File: src/rtl/com_float_encoder.sv
// Iterative encoder from an unsigned integer to the packed {mantissa, exponent}
// float word; normalizes with at most one left shift per clock.
module com_float_encoder #(
  parameter int IN_WIDTH = 16,
  parameter int MANTISSA = 11,
  parameter int EXPONENT = 5,
  parameter int BIAS     = 15
) (
  input  logic                         clk,
  input  logic                         rst,
  input  logic                         in_valid,
  output logic                         in_ready,
  input  logic [IN_WIDTH-1:0]          in_data,
  output logic                         out_valid,
  input  logic                         out_ready,
  output logic [MANTISSA+EXPONENT-1:0] out_data,
  output logic                         out_zero,
  output logic                         busy,
  output logic [1:0]                   dbg_state
);

  generate
    if (IN_WIDTH < MANTISSA) begin : g_bad_width
      $error("com_float_encoder: IN_WIDTH must be >= MANTISSA");
    end
    if (BIAS < MANTISSA - 1) begin : g_bad_bias_low
      $error("com_float_encoder: BIAS must be >= MANTISSA-1");
    end
    if (BIAS + IN_WIDTH - MANTISSA > (2 ** EXPONENT) - 1) begin : g_bad_bias_high
      $error("com_float_encoder: BIAS + IN_WIDTH - MANTISSA exceeds exponent range");
    end
  endgenerate

  typedef enum logic [1:0] {
    IDLE = 2'd0,
    NORM = 2'd1,
    DONE = 2'd2
  } state_t;

  // Exponent of an input whose leading one already sits in the MSB.
  localparam int E_INIT_I = BIAS + IN_WIDTH - MANTISSA;
  localparam logic [EXPONENT-1:0] E_INIT = E_INIT_I[EXPONENT-1:0];

  state_t              state;
  logic [IN_WIDTH-1:0] w;
  logic [EXPONENT-1:0] e;
  logic                w_zero;
  logic                w_norm;

  assign w_zero    = (w == '0);
  assign w_norm    = w[IN_WIDTH-1];
  assign dbg_state = state;

  // Handshakes: a word moves on an edge where valid and ready are both high.
  // Input side transfers only in IDLE; output side holds data stable in DONE
  // until out_ready is seen, and out_ready elsewhere has no effect.
  always_ff @(posedge clk or posedge rst) begin
    if (rst) begin
      state     <= IDLE;
      w         <= '0;
      e         <= '0;
      in_ready  <= 1'b1;
      out_valid <= 1'b0;
      out_data  <= '0;
      out_zero  <= 1'b0;
      busy      <= 1'b0;
    end else begin
      case (state)
        IDLE: begin
          if (in_valid && in_ready) begin
            w        <= in_data;
            e        <= E_INIT;
            in_ready <= 1'b0;
            busy     <= 1'b1;
            state    <= NORM;
          end
        end
        NORM: begin
          if (w_norm || w_zero) begin
            // Zero encodes as all-zero fields rather than carrying E_INIT.
            out_data  <= w_zero ? '0 : {w[IN_WIDTH-1 -: MANTISSA], e};
            out_zero  <= w_zero;
            out_valid <= 1'b1;
            state     <= DONE;
          end else begin
            w <= {w[IN_WIDTH-2:0], 1'b0};
            e <= e - EXPONENT'(1);
          end
        end
        DONE: begin
          if (out_ready) begin
            out_valid <= 1'b0;
            in_ready  <= 1'b1;
            busy      <= 1'b0;
            state     <= IDLE;
          end
        end
        default: begin
          out_valid <= 1'b0;
          in_ready  <= 1'b1;
          busy      <= 1'b0;
          state     <= IDLE;
        end
      endcase
    end
  end

endmodule

File: config.mk
export PLATFORM = asap7
export DESIGN_NAME = com_float_encoder
export DESIGN_NICKNAME = d
export VERILOG_FILES = /design/src/rtl/com_float_encoder.sv
export SDC_FILE = /design/constraint.sdc
export NUM_CORES = 1
export LEC_CHECK = 0
export BUFFER_PORTS_ARGS = -buffer_cell BUFx2_ASAP7_75t_R
export CORE_MARGIN = 2.5
export CORE_UTILIZATION = 35
export CORNER = TC
export DETAILED_ROUTE_END_ITERATION = 6
export HOLD_SLACK_MARGIN = 8.0
export PLACE_DENSITY_LB_ADDON = 0.25
export SKIP_LAST_GASP = 1
export SLEW_MARGIN = 40
export SYNTH_ARGS = -nofsm -noshare
export SYNTH_HDL_FRONTEND = slang
export SYNTH_SLANG_ARGS = --single-unit
File: constraint.sdc
# times in ps, capacitances in fF
create_clock -name clk -period 310 [get_ports clk]
set_clock_uncertainty 5 [all_clocks]
set_input_delay 31 -clock clk [delete_from_list [all_inputs] [get_ports clk]]
set_output_delay 31 -clock clk [all_outputs]
set_load 2 [all_outputs]
File: asap7_excerpts/config.mk
# Some lines of asap7/config.mk
# A value set with ?= is a default, which the design's own settings replace.
export DONT_USE_CELLS          = *x1p*_ASAP7* *xp*_ASAP7*
export DONT_USE_CELLS          += SDF* ICG*
export IO_PLACER_H             ?= M4
export IO_PLACER_V             ?= M5
export PLACE_DENSITY ?= 0.60
export MIN_ROUTING_LAYER       ?= M2
export MIN_CLK_ROUTING_LAYER   ?= M4
export MAX_ROUTING_LAYER       ?= M7
File: asap7_excerpts/tech.lef
# Some lines of asap7/lef/asap7_tech_1x_201209.lef
LAYER M2
  TYPE ROUTING ;
  DIRECTION HORIZONTAL ;
  WIDTH 0.018 ;
  PITCH 0.045 0.036 ;
END M2
LAYER M3
  TYPE ROUTING ;
  DIRECTION VERTICAL ;
  PITCH 0.036 ;
  WIDTH 0.018 ;
END M3
LAYER M4
  TYPE ROUTING ;
  DIRECTION HORIZONTAL ;
  PITCH 0.048 ;
  WIDTH 0.024 ;
END M4
LAYER M5
  TYPE ROUTING ;
  DIRECTION VERTICAL ;
  PITCH 0.048 ;
  WIDTH 0.024 ;
END M5
LAYER M6
  TYPE ROUTING ;
  DIRECTION HORIZONTAL ;
  PITCH 0.064 ;
  WIDTH 0.032 ;
END M6
LAYER M7
  TYPE ROUTING ;
  DIRECTION VERTICAL ;
  PITCH 0.064 ;
  WIDTH 0.032 ;
  TYPE ROUTING ;
  DIRECTION VERTICAL ;
END M7
# Some lines of asap7/lef/asap7sc7p5t_28_R_1x_220121a.lef
SITE asap7sc7p5t
  CLASS CORE ;
  SIZE 0.054 BY 0.270 ;
END asap7sc7p5t
File: asap7_excerpts/setRC.tcl
# Some lines of asap7/setRC.tcl
# Resistance in kohm and capacitance in fF, per um of wire. Final timing uses extracted values instead.
set_layer_rc -layer M2 -resistance 4.62311E-02 -capacitance 1.84542E-01
set_layer_rc -layer M3 -resistance 3.63251E-02 -capacitance 1.53955E-01
set_layer_rc -layer M4 -resistance 2.03083E-02 -capacitance 1.89434E-01
set_layer_rc -layer M5 -resistance 1.93005E-02 -capacitance 1.71593E-01
set_layer_rc -layer M6 -resistance 1.18619E-02 -capacitance 1.76146E-01
set_layer_rc -layer M7 -resistance 1.25311E-02 -capacitance 1.47030E-01
set_wire_rc -signal -resistance 3.23151E-02 -capacitance 1.73323E-01
set_wire_rc -clock -resistance 5.13971E-02 -capacitance 1.44549E-01
File: asap7_excerpts/cells.lib
/* Excerpt of the cell library that the flow read, with its values unchanged. Cells: for some kinds
   of gate, the type with the most instances after synthesis of run 1. It also covers part of the
   worst setup path after layout of run 1. Delay tables are given for some arcs of that path. Of an
   arc's conditions, only those that set its delay on the path are kept. All files have the units
   and conditions of the first. Everything else is left out. */
/* asap7/lib/NLDM/asap7sc7p5t_AO_RVT_TT_nldm_211120.lib.gz */
library (asap7sc7p5t_AO_RVT_TT_nldm_211120) {
  delay_model : table_lookup;
  capacitive_load_unit (1,ff);
  leakage_power_unit : "1pW";
  time_unit : "1ps";
  voltage_unit : "1V";
  input_threshold_pct_fall : 50;
  input_threshold_pct_rise : 50;
  nom_temperature : 25;
  nom_voltage : 0.7;
  output_threshold_pct_fall : 50;
  output_threshold_pct_rise : 50;
  slew_lower_threshold_pct_fall : 10;
  slew_lower_threshold_pct_rise : 10;
  slew_upper_threshold_pct_fall : 90;
  slew_upper_threshold_pct_rise : 90;
  operating_conditions (PVT_0P7V_25C) {
    process : 1;
    temperature : 25;
    voltage : 0.7;
  }
  lu_table_template (delay_template_7x7_x1) {
    variable_1 : input_net_transition;
    variable_2 : total_output_net_capacitance;
  }
  cell (AO21x1_ASAP7_75t_R) {
    area : 0.08748;
    leakage_power () {
      value : 121.333;
    }
    pin (Y) {
      direction : output;
      function : "(A1 * A2) + (B)";
    }
    pin (A1) {
      direction : input;
      capacitance : 0.556025;
    }
    pin (A2) {
      direction : input;
      capacitance : 0.57002;
    }
    pin (B) {
      direction : input;
      capacitance : 0.570737;
    }
  }
  cell (AO221x1_ASAP7_75t_R) {
    area : 0.1458;
    pin (Y) {
      direction : output;
      function : "(A1 * A2) + (B1 * B2) + (C)";
      timing () {
        related_pin : "B2";
        timing_sense : positive_unate;
        timing_type : combinational;
        when : "(A1 * !A2 * B1 * !C)";
        cell_fall (delay_template_7x7_x1) {
          index_1 ("5, 10, 20, 40, 80, 160, 320");
          index_2 ("0.72, 1.44, 2.88, 5.76, 11.52, 23.04, 46.08");
          values ( \
            "27.4815, 31.0842, 37.031, 47.3504, 66.5063, 103.988, 178.705", \
            "28.7274, 32.323, 38.2752, 48.5892, 67.7418, 105.237, 179.954", \
            "31.5795, 35.1808, 41.1322, 51.4441, 70.6053, 108.109, 182.826", \
            "37.4511, 41.0643, 47.0071, 57.3157, 76.4783, 113.978, 188.697", \
            "46.1815, 49.9456, 56.0255, 66.5687, 85.921, 123.458, 198.176", \
            "58.1104, 62.0602, 68.2256, 78.9749, 98.3479, 136.295, 211.041", \
            "74.079, 78.5137, 85.2404, 96.1473, 115.476, 153.167, 228.291" \
          );
        }
      }
    }
    pin (A1) {
      direction : input;
      capacitance : 0.47191;
    }
    pin (A2) {
      direction : input;
      capacitance : 0.437606;
    }
    pin (B1) {
      direction : input;
      capacitance : 0.517836;
    }
    pin (B2) {
      direction : input;
      capacitance : 0.484954;
    }
    pin (C) {
      direction : input;
      capacitance : 0.481658;
    }
  }
}
/* asap7/lib/NLDM/asap7sc7p5t_INVBUF_RVT_TT_nldm_220122.lib.gz */
library (asap7sc7p5t_INVBUF_RVT_TT_nldm_211120) {
  cell (INVx1_ASAP7_75t_R) {
    area : 0.04374;
    leakage_power () {
      value : 51.1588;
    }
    pin (Y) {
      direction : output;
      function : "!A";
    }
    pin (A) {
      direction : input;
      capacitance : 0.619928;
    }
  }
}
/* asap7/lib/NLDM/asap7sc7p5t_SEQ_RVT_TT_nldm_220123.lib */
library (asap7sc7p5t_SEQ_RVT_TT_nldm_220123) {
  cell (DFFASRHQNx1_ASAP7_75t_R) {
    area : 0.37908;
    leakage_power () {
      value : 288.555;
    }
    pin (QN) {
      direction : output;
      function : "IQN";
    }
    pin (CLK) {
      direction : input;
      capacitance : 0.462899;
    }
    pin (D) {
      direction : input;
      capacitance : 0.561679;
    }
    pin (RESETN) {
      direction : input;
      capacitance : 0.73979;
    }
    pin (SETN) {
      direction : input;
      capacitance : 1.07945;
    }
    ff (IQN,IQNN) {
      clear : "!SETN";
      clocked_on : "CLK";
      next_state : "!D";
      preset : "!RESETN";
    }
  }
}
/* asap7/lib/NLDM/asap7sc7p5t_SIMPLE_RVT_TT_nldm_211120.lib.gz */
library (asap7sc7p5t_SIMPLE_RVT_TT_nldm_211120) {
  lu_table_template (delay_template_7x7_x1) {
    variable_1 : input_net_transition;
    variable_2 : total_output_net_capacitance;
  }
  cell (AND4x1_ASAP7_75t_R) {
    area : 0.10206;
    leakage_power () {
      value : 92.1278;
    }
    pin (Y) {
      direction : output;
      function : "(A * B * C * D)";
      timing () {
        related_pin : "B";
        timing_sense : positive_unate;
        timing_type : combinational;
        cell_rise (delay_template_7x7_x1) {
          index_1 ("5, 10, 20, 40, 80, 160, 320");
          index_2 ("0.72, 1.44, 2.88, 5.76, 11.52, 23.04, 46.08");
          values ( \
            "27.9987, 32.177, 39.1535, 51.4281, 74.5674, 120.1, 210.929", \
            "29.0644, 33.2194, 40.2012, 52.5087, 75.6358, 121.175, 212.004", \
            "31.2459, 35.3909, 42.3627, 54.6418, 77.7874, 123.332, 214.163", \
            "35.6354, 39.8292, 46.6872, 59.0501, 82.215, 127.782, 218.62", \
            "42.0412, 46.3338, 53.5603, 66.1227, 89.52, 135.085, 225.929", \
            "51.1618, 55.6198, 62.8849, 75.5051, 99.0719, 145.125, 235.973", \
            "64.4875, 69.4905, 77.0431, 90.1199, 113.503, 159.265, 250.59" \
          );
        }
      }
    }
    pin (A) {
      direction : input;
      capacitance : 0.59462;
    }
    pin (B) {
      direction : input;
      capacitance : 0.552521;
    }
    pin (C) {
      direction : input;
      capacitance : 0.549304;
    }
    pin (D) {
      direction : input;
      capacitance : 0.567779;
    }
  }
  cell (NOR2x2_ASAP7_75t_R) {
    area : 0.1458;
    pin (Y) {
      direction : output;
      function : "(!A * !B)";
      timing () {
        related_pin : "A";
        timing_sense : negative_unate;
        timing_type : combinational;
        cell_fall (delay_template_7x7_x1) {
          index_1 ("5, 10, 20, 40, 80, 160, 320");
          index_2 ("1.44, 2.88, 5.76, 11.52, 23.04, 46.08, 92.16");
          values ( \
            "8.76278, 11.2455, 16.0231, 25.4734, 44.2764, 81.7924, 156.787", \
            "10.4477, 12.9059, 17.7242, 27.2258, 45.9804, 83.4659, 158.431", \
            "13.5865, 16.426, 21.2654, 30.7164, 49.3939, 86.9304, 161.945", \
            "18.053, 21.9103, 27.9938, 37.7915, 56.8479, 94.0475, 168.771", \
            "24.284, 29.2631, 37.7358, 50.7992, 71.1425, 108.77, 183.167", \
            "32.8852, 39.7277, 51.1371, 69.0059, 96.1744, 137.75, 212.391", \
            "44.9719, 53.9471, 69.1675, 93.7369, 130.099, 186.405, 269.296" \
          );
        }
      }
    }
    pin (A) {
      direction : input;
      capacitance : 1.93079;
    }
    pin (B) {
      direction : input;
      capacitance : 2.05083;
    }
  }
}
# == Cells and area after synthesis of run 1, for the excerpt's cell types ==
# synth_cells_by_type
lib_cell,n,area_um2
INVx1,46,2.012
DFFASRHQNx1,43,16.300
AND4x1,21,2.143
AO21x1,18,1.575
AO221x1,1,0.146
NOR2x2,1,0.146
other types (21),108,11.270
total,238,33.592

# == Slew, load and delay along the final worst setup path of run 1 ==
# Extracted parasitics: loads include the wires, and delays are computed at the effective capacitance, not at the whole load.
# layout_path_start
path_type,flip-flop to flip-flop
launch_clk_at_ps,56.2
# layout_arcs
lib_cell,pins,edge_in_out,wire_delay_in_ps,in_slew_ps,fanout,load_fF,arc_delay_ps
DFFASRHQNx1,CLK -> QN,rise -> rise,0.0,41.0,4,3.47,78.7
AND4x1,C -> Y,rise -> rise,0.2,45.1,1,0.71,35.9
AND4x1,B -> Y,rise -> rise,0.1,14.8,3,2.48,39.2
BUFx3,A -> Y,rise -> rise,0.3,30.2,10,8.76,33.4
NOR2x2,A -> Y,rise -> fall,0.4,31.0,17,12.89,35.9
AO221x1,B2 -> Y,fall -> fall,0.3,58.6,1,0.62,41.0
# layout_capture
t_arrival_ps,321.5
t_required_ps,356.3
setup_slack_ps,34.8

==> summary.md, run 1 <==
| Metric | Value |
|---|---|
| Register area | 16.3 µm² |
| Slew headroom | 64.4% |
| Data arrival, critical path | 322 ps |
| Critical Path RT | 356 ps |
| DP Cell Count | 382 |
| Commonest cells after routing, fill and taps aside | BUFx2 (54), INVx1 (45), DFFASRHQNx1 (43), TIEHIx1 (43), AND4x1 (21) |
| Post-synthesis sequential area ratio | 48.5% |
| Vias | 2,452 |
| Total CTS buffers | 5 |
| Multi-input gate area | 13.2 µm² |
| Library cells used by synthesis | 27 |
| Synth Cell Area | 33.6 µm² |
| Worst hold path stage count | 5 |
| Startpoint types | flip-flop |
| Fmax | 3630 MHz |
| CTS tree | done |
| Port Buffers | 41 |
| Hold Path End | w[0] |
| Hold Crit Class | input port to flip-flop |
| Hold_sp | in_data[0] |
| Clk buf depth | 2 |
| Final Slew Violations | 0 |
| Total global-route track usage | 4.17% |
| R2r worst-path depth | 5 |
| Hold Vio Cnt, Final | 0 |
| Share of cells above drive strength 1 | 31.4% |
| Average vias per placed instance | 6.16 |
| Initial DRC Count | 64 |
| Grt ovf | 0 |
| Vias in the first global route | 2,240 |
| Area grow syn2layout | 21.3% |
| Cell taking the most area after synthesis | DFFASRHQNx1 |
| Max cap viols | 0 |
| Setup tns final | 0 ps |
| Top cell type's share of synthesized area | 48.5% |
| Worst setup path category | flip-flop to flip-flop |
| Synthesized flop and latch total | 43 |
| Clock Latency Late Sink | 56 ps |
| Gpl congestion | 0.526 |
| End of the worst register-to-register path | e[3] |
| Clock-pin transition on the worst setup and hold timing paths | 41 ps |
| Syn. warnings | 1 |
| Worst slew pin tran | 114 ps |
| TritonRoute pass-1 iters | 2 |
| Final ANT Viol Nets | 0 |
| Worst r2r src | w[15] |
| Chip height | 14.8 µm |
| Fillers | 502 |
| IO Count | 42 |
| Core region area | 91.9 µm² |
| Most common cell after layout, fill and taps aside | BUFx2 |
| CTS H-tree depth | 2 |
| Synth top area cells | DFFASRHQNx1 (49%), AND4x1 (6.4%), INVx1 (6.0%) |
| Post-synthesis instance total | 238 |
| Final nets | 347 |
| First-pass GRT wire length | 1180 µm |
| Ant diodes | 0 |
| Maximum VDD drop | 0.00422 V |
| Row count | 35 |
| HPWL Detailed | 567 µm |
| Effective utilization at floorplan | 36.6% |
| Fin crit period | 275 ps |
| Syn avg cell area | 0.141 µm² |
| Chip Width | 14.8 µm |
| Status | finished clean |
| DRC Markers | 0 |
| Die area | 219 µm² |
| Final hold slack | 13.8 ps |
| Tcrit/Tclk final | 88.8% |
| Clock sink count | 43 |
| Critical Path Sink Type | flip-flop |
| Drt wl/cell | 1.86 µm |
| Setup violators final | 0 |
| Final Non-Filler Cells | 398 |
| Power density cells | 19,000 nW/µm² |
| R2R Setup Slk | 35 ps |
| RSZ-0062 raised after global routing | no |
| Leakage Power | 27.5 nW |
| CTS Root Cell | BUFx2 |
| Total Wirelength | 740 µm |
| Largest net degree at the start of global routing | 26 |
| CP max FO | 17 |
[worst max-delay path by stage]
stage / cells after the start / end / from / slack, ps
global route: 2 / in_ready / in_ready / 23
floorplan: 6 / e[0] / w[15] / 56
CTS: 4 / out_data[3] / dbg_state[0] / 2
detailed placement: 4 / out_data[3] / dbg_state[0] / 11
global placement: 4 / out_data[2] / dbg_state[0] / 16
finish: 5 / e[3] / w[15] / 35
[through the flow]
stage	cell area [µm²]	setup slack (ps)	power, W	utilization, %
6_report	40.7	34.8	0.000774	44.3
3_5_place_dp	39.5	11.1	0.000706	43.0
3_3_place_gp	39.5	15.8	0.000703	43.0
2_1_floorplan	35.4	55.7	0.000626	-
4_1_cts	40.6	1.66	0.000779	44.2
5_1_grt	40.7	23.2	0.000810	44.3
[cells by family (layout without fill, tap and decap cells)]
kind of cell / Yosys count / in the layout / synth area share [%]
compound gates: 74 / 74 / 24.4
buf+inv: 68 / 116 / 12.2
simple gates: 52 / 52 / 14.8
flops: 43 / 43 / 48.5
other cells: 1 / 43 / 0.130
[where the power goes]
part | internal [W] | leakage, nW | switching, W
registers | 0.000273 | 7.52 | 0.0000633
clock network | 0.0000223 | 0.563 | 0.0000535
logic | 0.000172 | 19.4 | 0.000189
[what timing repair did]
item / 4_1_cts / 5_1_grt
setup endpoints to repair: 0 / 16
hold buffers: 7 / 0
endpoints found under the hold margin: 29 / 0
gates resized for setup: 0 / 0
setup buffers: 0 / 1
[synth_stat cells]
cell type / number
BUFx2: 7
INVx1: 46
AND2x2: 2
AO32x1: 8
AND3x1: 1
OA21x2: 15
AO221x1: 1
INVx3: 1
BUFx6f: 5
BUFx3: 6
OR3x1: 18
AO21x1: 18
INVx2: 1
DFFASRHQNx1: 43
INVx4: 2
OA31x2: 1
OR4x1: 4
OA211x2: 12
AOI211x1: 2
AOI21x1: 11
NOR2x2: 1
AND4x1: 21
AO22x2: 1
TIEHIx1: 1
NAND2x1: 5
OAI21x1: 4
OAI22x1: 1
[flip-flops by register name (all words and copies together) (netlist names)]
register	cells
busy	1
dbg_state	2
in_ready	1
out_valid	1
w	16
e	5
out_zero	1
out_data	16
[cell type report]
| cell class | count | area share, % |
|---|---|---|
| Tie cell | 43 | 4.62 |
| Clock inverter | 2 | 0.358 |
| Multi-Input combinational cell | 126 | 32.3 |
| Clock buffer | 6 | 1.07 |
| Sequential cell | 43 | 40.0 |
| Timing Repair Buffer | 58 | 10.9 |
| Tap cell | 70 | 5.01 |
| Inverter | 50 | 5.73 |
[critical path: stages, from the launching register on]
cell and delay (ps):
DFFASRHQNx1 79, AND4x1 36, AND4x1 39, BUFx3 33, NOR2x2 36, AO221x1 41
[per-layer routing]
metal | GRT usage, % | routed length, µm | vias up
M4 | 2.12 | 76 | 26
M5 | 1.29 | 31 | 0
M6 | 0 | 0 | 0
M7 | 0 | 0 | -
M3 | 7.75 | 336 | 123
M1 | - | - | 957
M2 | 9.23 | 295 | 1346
Note: power is estimated with default switching activity, not from simulation.
==> inputs of run 2 (changes only) <==
--- a/config.mk
+++ b/config.mk
@@ -11,7 +11,7 @@
 export CORNER = TC
 export DETAILED_ROUTE_END_ITERATION = 6
 export HOLD_SLACK_MARGIN = 8.0
-export PLACE_DENSITY_LB_ADDON = 0.25
+export PLACE_DENSITY = 0.64
 export SKIP_LAST_GASP = 1
 export SLEW_MARGIN = 40
 export SYNTH_ARGS = -nofsm -noshare
==> summary.md, run 2 (synthesis results as in run 1) <==
| Metric | Value |
|---|---|
| Ant diodes | 0 |
| Clk pwr share | 11.6% |
| Chip Width | 14.8 µm |
| Port Buffers | 41 |
| DRC Markers | 0 |
| Clock Latency Late Sink | 54 ps |
| Critical Path Sink Type | flip-flop |
| Chip height | 14.8 µm |
| Hold Crit Class | input port to async pin |
| Total CTS buffers | 5 |
| Clock sink count | 43 |
| Worst setup path category | flip-flop to flip-flop |
| Crit-path leading delay family | simple AND/OR/NAND/NOR gates |
| First-pass GRT wire length | 1150 µm |
| Final nets | 349 |
| Final ANT Viol Nets | 0 |
| Maximum VDD drop | 0.00418 V |
| Post-Place Setup Slack | 38.0 ps |
| Final Non-Filler Cells | 400 |
| Startpoint types | flip-flop |
| Share of power burned in registers | 42.2% |
| Commonest cells after routing, fill and taps aside | BUFx2 (54), INVx1 (45), DFFASRHQNx1 (43), TIEHIx1 (43), AND4x1 (21) |
| HPWL Detailed | 567 µm |
| RSZ-0062 raised after global routing | no |
| Grt ovf | 0 |
| Sw frac | 38.2% |
| Effective utilization at floorplan | 36.6% |
| TritonRoute pass-1 iters | 4 |
| Setup tns final | 0 ps |
| Largest net degree at the start of global routing | 28 |
| Total global-route track usage | 4.06% |
| Leakage Power | 28.1 nW |
| R2R Setup Slk | 33 ps |
| Vias in the first global route | 2,250 |
| CTS Root Cell | BUFx2 |
| Most common cell after layout, fill and taps aside | BUFx2 |
| Cell Chain, Critical Path | AND4x1 -> AND4x1 -> OAI21x1 -> BUFx6f -> AOI21x1 |
| Data arrival, critical path | 308 ps |
| Row count | 35 |
| Drt wl/cell | 1.84 µm |
| Tcrit/Tclk final | 89.4% |
| Post-route setup slack | 32.8 ps |
| Share of cells above drive strength 1 | 31.8% |
| Int Pwr | 0.000489 W |
| Clock-pin transition on the worst setup and hold timing paths | 37 ps |
| CP dominant cell by count | AND4x1 |
| Setup violators final | 0 |
| CTS H-tree depth | 2 |
| Gpl congestion | 0.560 |
| Crit path largest cell delay | 72 ps |
| NetSw | 0.000302 W |
| R2r worst-path depth | 5 |
| Fmax | 3610 MHz |
| Fin crit period | 277 ps |
| CTS tree | done |
| Status | finished clean |
| Post-cts gate resize count | 0 |
| Vias | 2,551 |
| Worst Path Buf+Inv | 1 |
| Top flop regs | out_data (16), w (16), e (5) |
| Comb pwr share | 46.3% |
| Core region area | 91.9 µm² |
| Max cap viols | 0 |
| Clk buf depth | 2 |
| Die area | 219 µm² |
| Hold Vio Cnt, Final | 0 |
| IO Count | 42 |
| Total Wirelength | 735 µm |
| Area grow syn2layout | 22.4% |
| Critical Path RT | 341 ps |
| Slowest cell on crit path | DFFASRHQNx1 |
| Final Slew Violations | 0 |
| DP Cell Count | 385 |
| CP max FO | 10 |
| Initial DRC Count | 55 |
| Power density cells | 19,200 nW/µm² |
| Worst slew pin tran | 113 ps |
| Fillers | 504 |
| Slew headroom | 64.7% |
| End of the worst register-to-register path | out_data[12] |
| Worst r2r src | w[12] |
| Average vias per placed instance | 6.38 |
run 2: cell type report:
| class | instances | area (µm²) | share of cell area (%) |
|---|---|---|---|
| clock buffers | 8 | 0.787 | 1.91 |
| multi-input cells | 126 | 13.2 | 32.0 |
| tie cells | 43 | 1.88 | 4.57 |
| inverters | 50 | 2.33 | 5.67 |
| flip-flops and latches | 43 | 16.3 | 39.6 |
| repair buffers | 60 | 4.61 | 11.2 |
| well taps | 70 | 2.04 | 4.96 |
run 2: what timing repair did:
action                                 in CTS  in global routing
endpoints found under the hold margin      21                  0
hold buffers                                7                  0
setup buffers                               0                  0
run 2: through the flow:
step	total power [W]	utilization (%)	hold slack [ps]	area [µm²]
after global placement	0.000705	43.3	45.4	39.8
after floorplan	0.000626	-	29.4	35.4
after detailed placement	0.000709	43.3	46.0	39.8
after CTS	0.000798	44.8	12.1	41.1
final	0.000791	44.8	12.8	41.1
after global routing	0.000826	44.8	11.5	41.1
run 2: worst max path at each step:
stage	cells after the start	start	to	slack, ps
after detailed placement	5	w[14]	out_data[12]	38
after CTS	5	w[12]	out_data[12]	35
after global placement	5	w[12]	out_data[12]	45
final	5	w[12]	out_data[12]	33
after floorplan	6	w[15]	e[0]	56
after global routing	3	dbg_state[0]	w[9]	24
run 2: power groups by stage:
stage          logic [W]  clock network [W]  registers [W]
2_1_floorplan   0.000298                  0       0.000328
3_3_place_gp    0.000366                  0       0.000339
3_5_place_dp    0.000368                  0       0.000340
4_1_cts         0.000371          0.0000930       0.000334
5_1_grt         0.000390          0.0000963       0.000340
6_report        0.000366          0.0000914       0.000334
run 2: worst reg2reg max path, stage delays in order, from the launching register on:
cell,delay [ps]
DFFASRHQNx1,72
AND4x1,36
AND4x1,55
OAI21x1,39
BUFx6f,36
AOI21x1,16
run 2: per-layer routing:
| layer | GRT usage [%] | wire length [µm] | up-vias |
|---|---|---|---|
| M7 | 0 | 0 | - |
| M6 | 0 | 0 | 0 |
| M5 | 1.36 | 30 | 0 |
| M4 | 1.89 | 70 | 25 |
| M3 | 7.14 | 325 | 128 |
| M2 | 9.55 | 307 | 1437 |
| M1 | - | - | 961 |
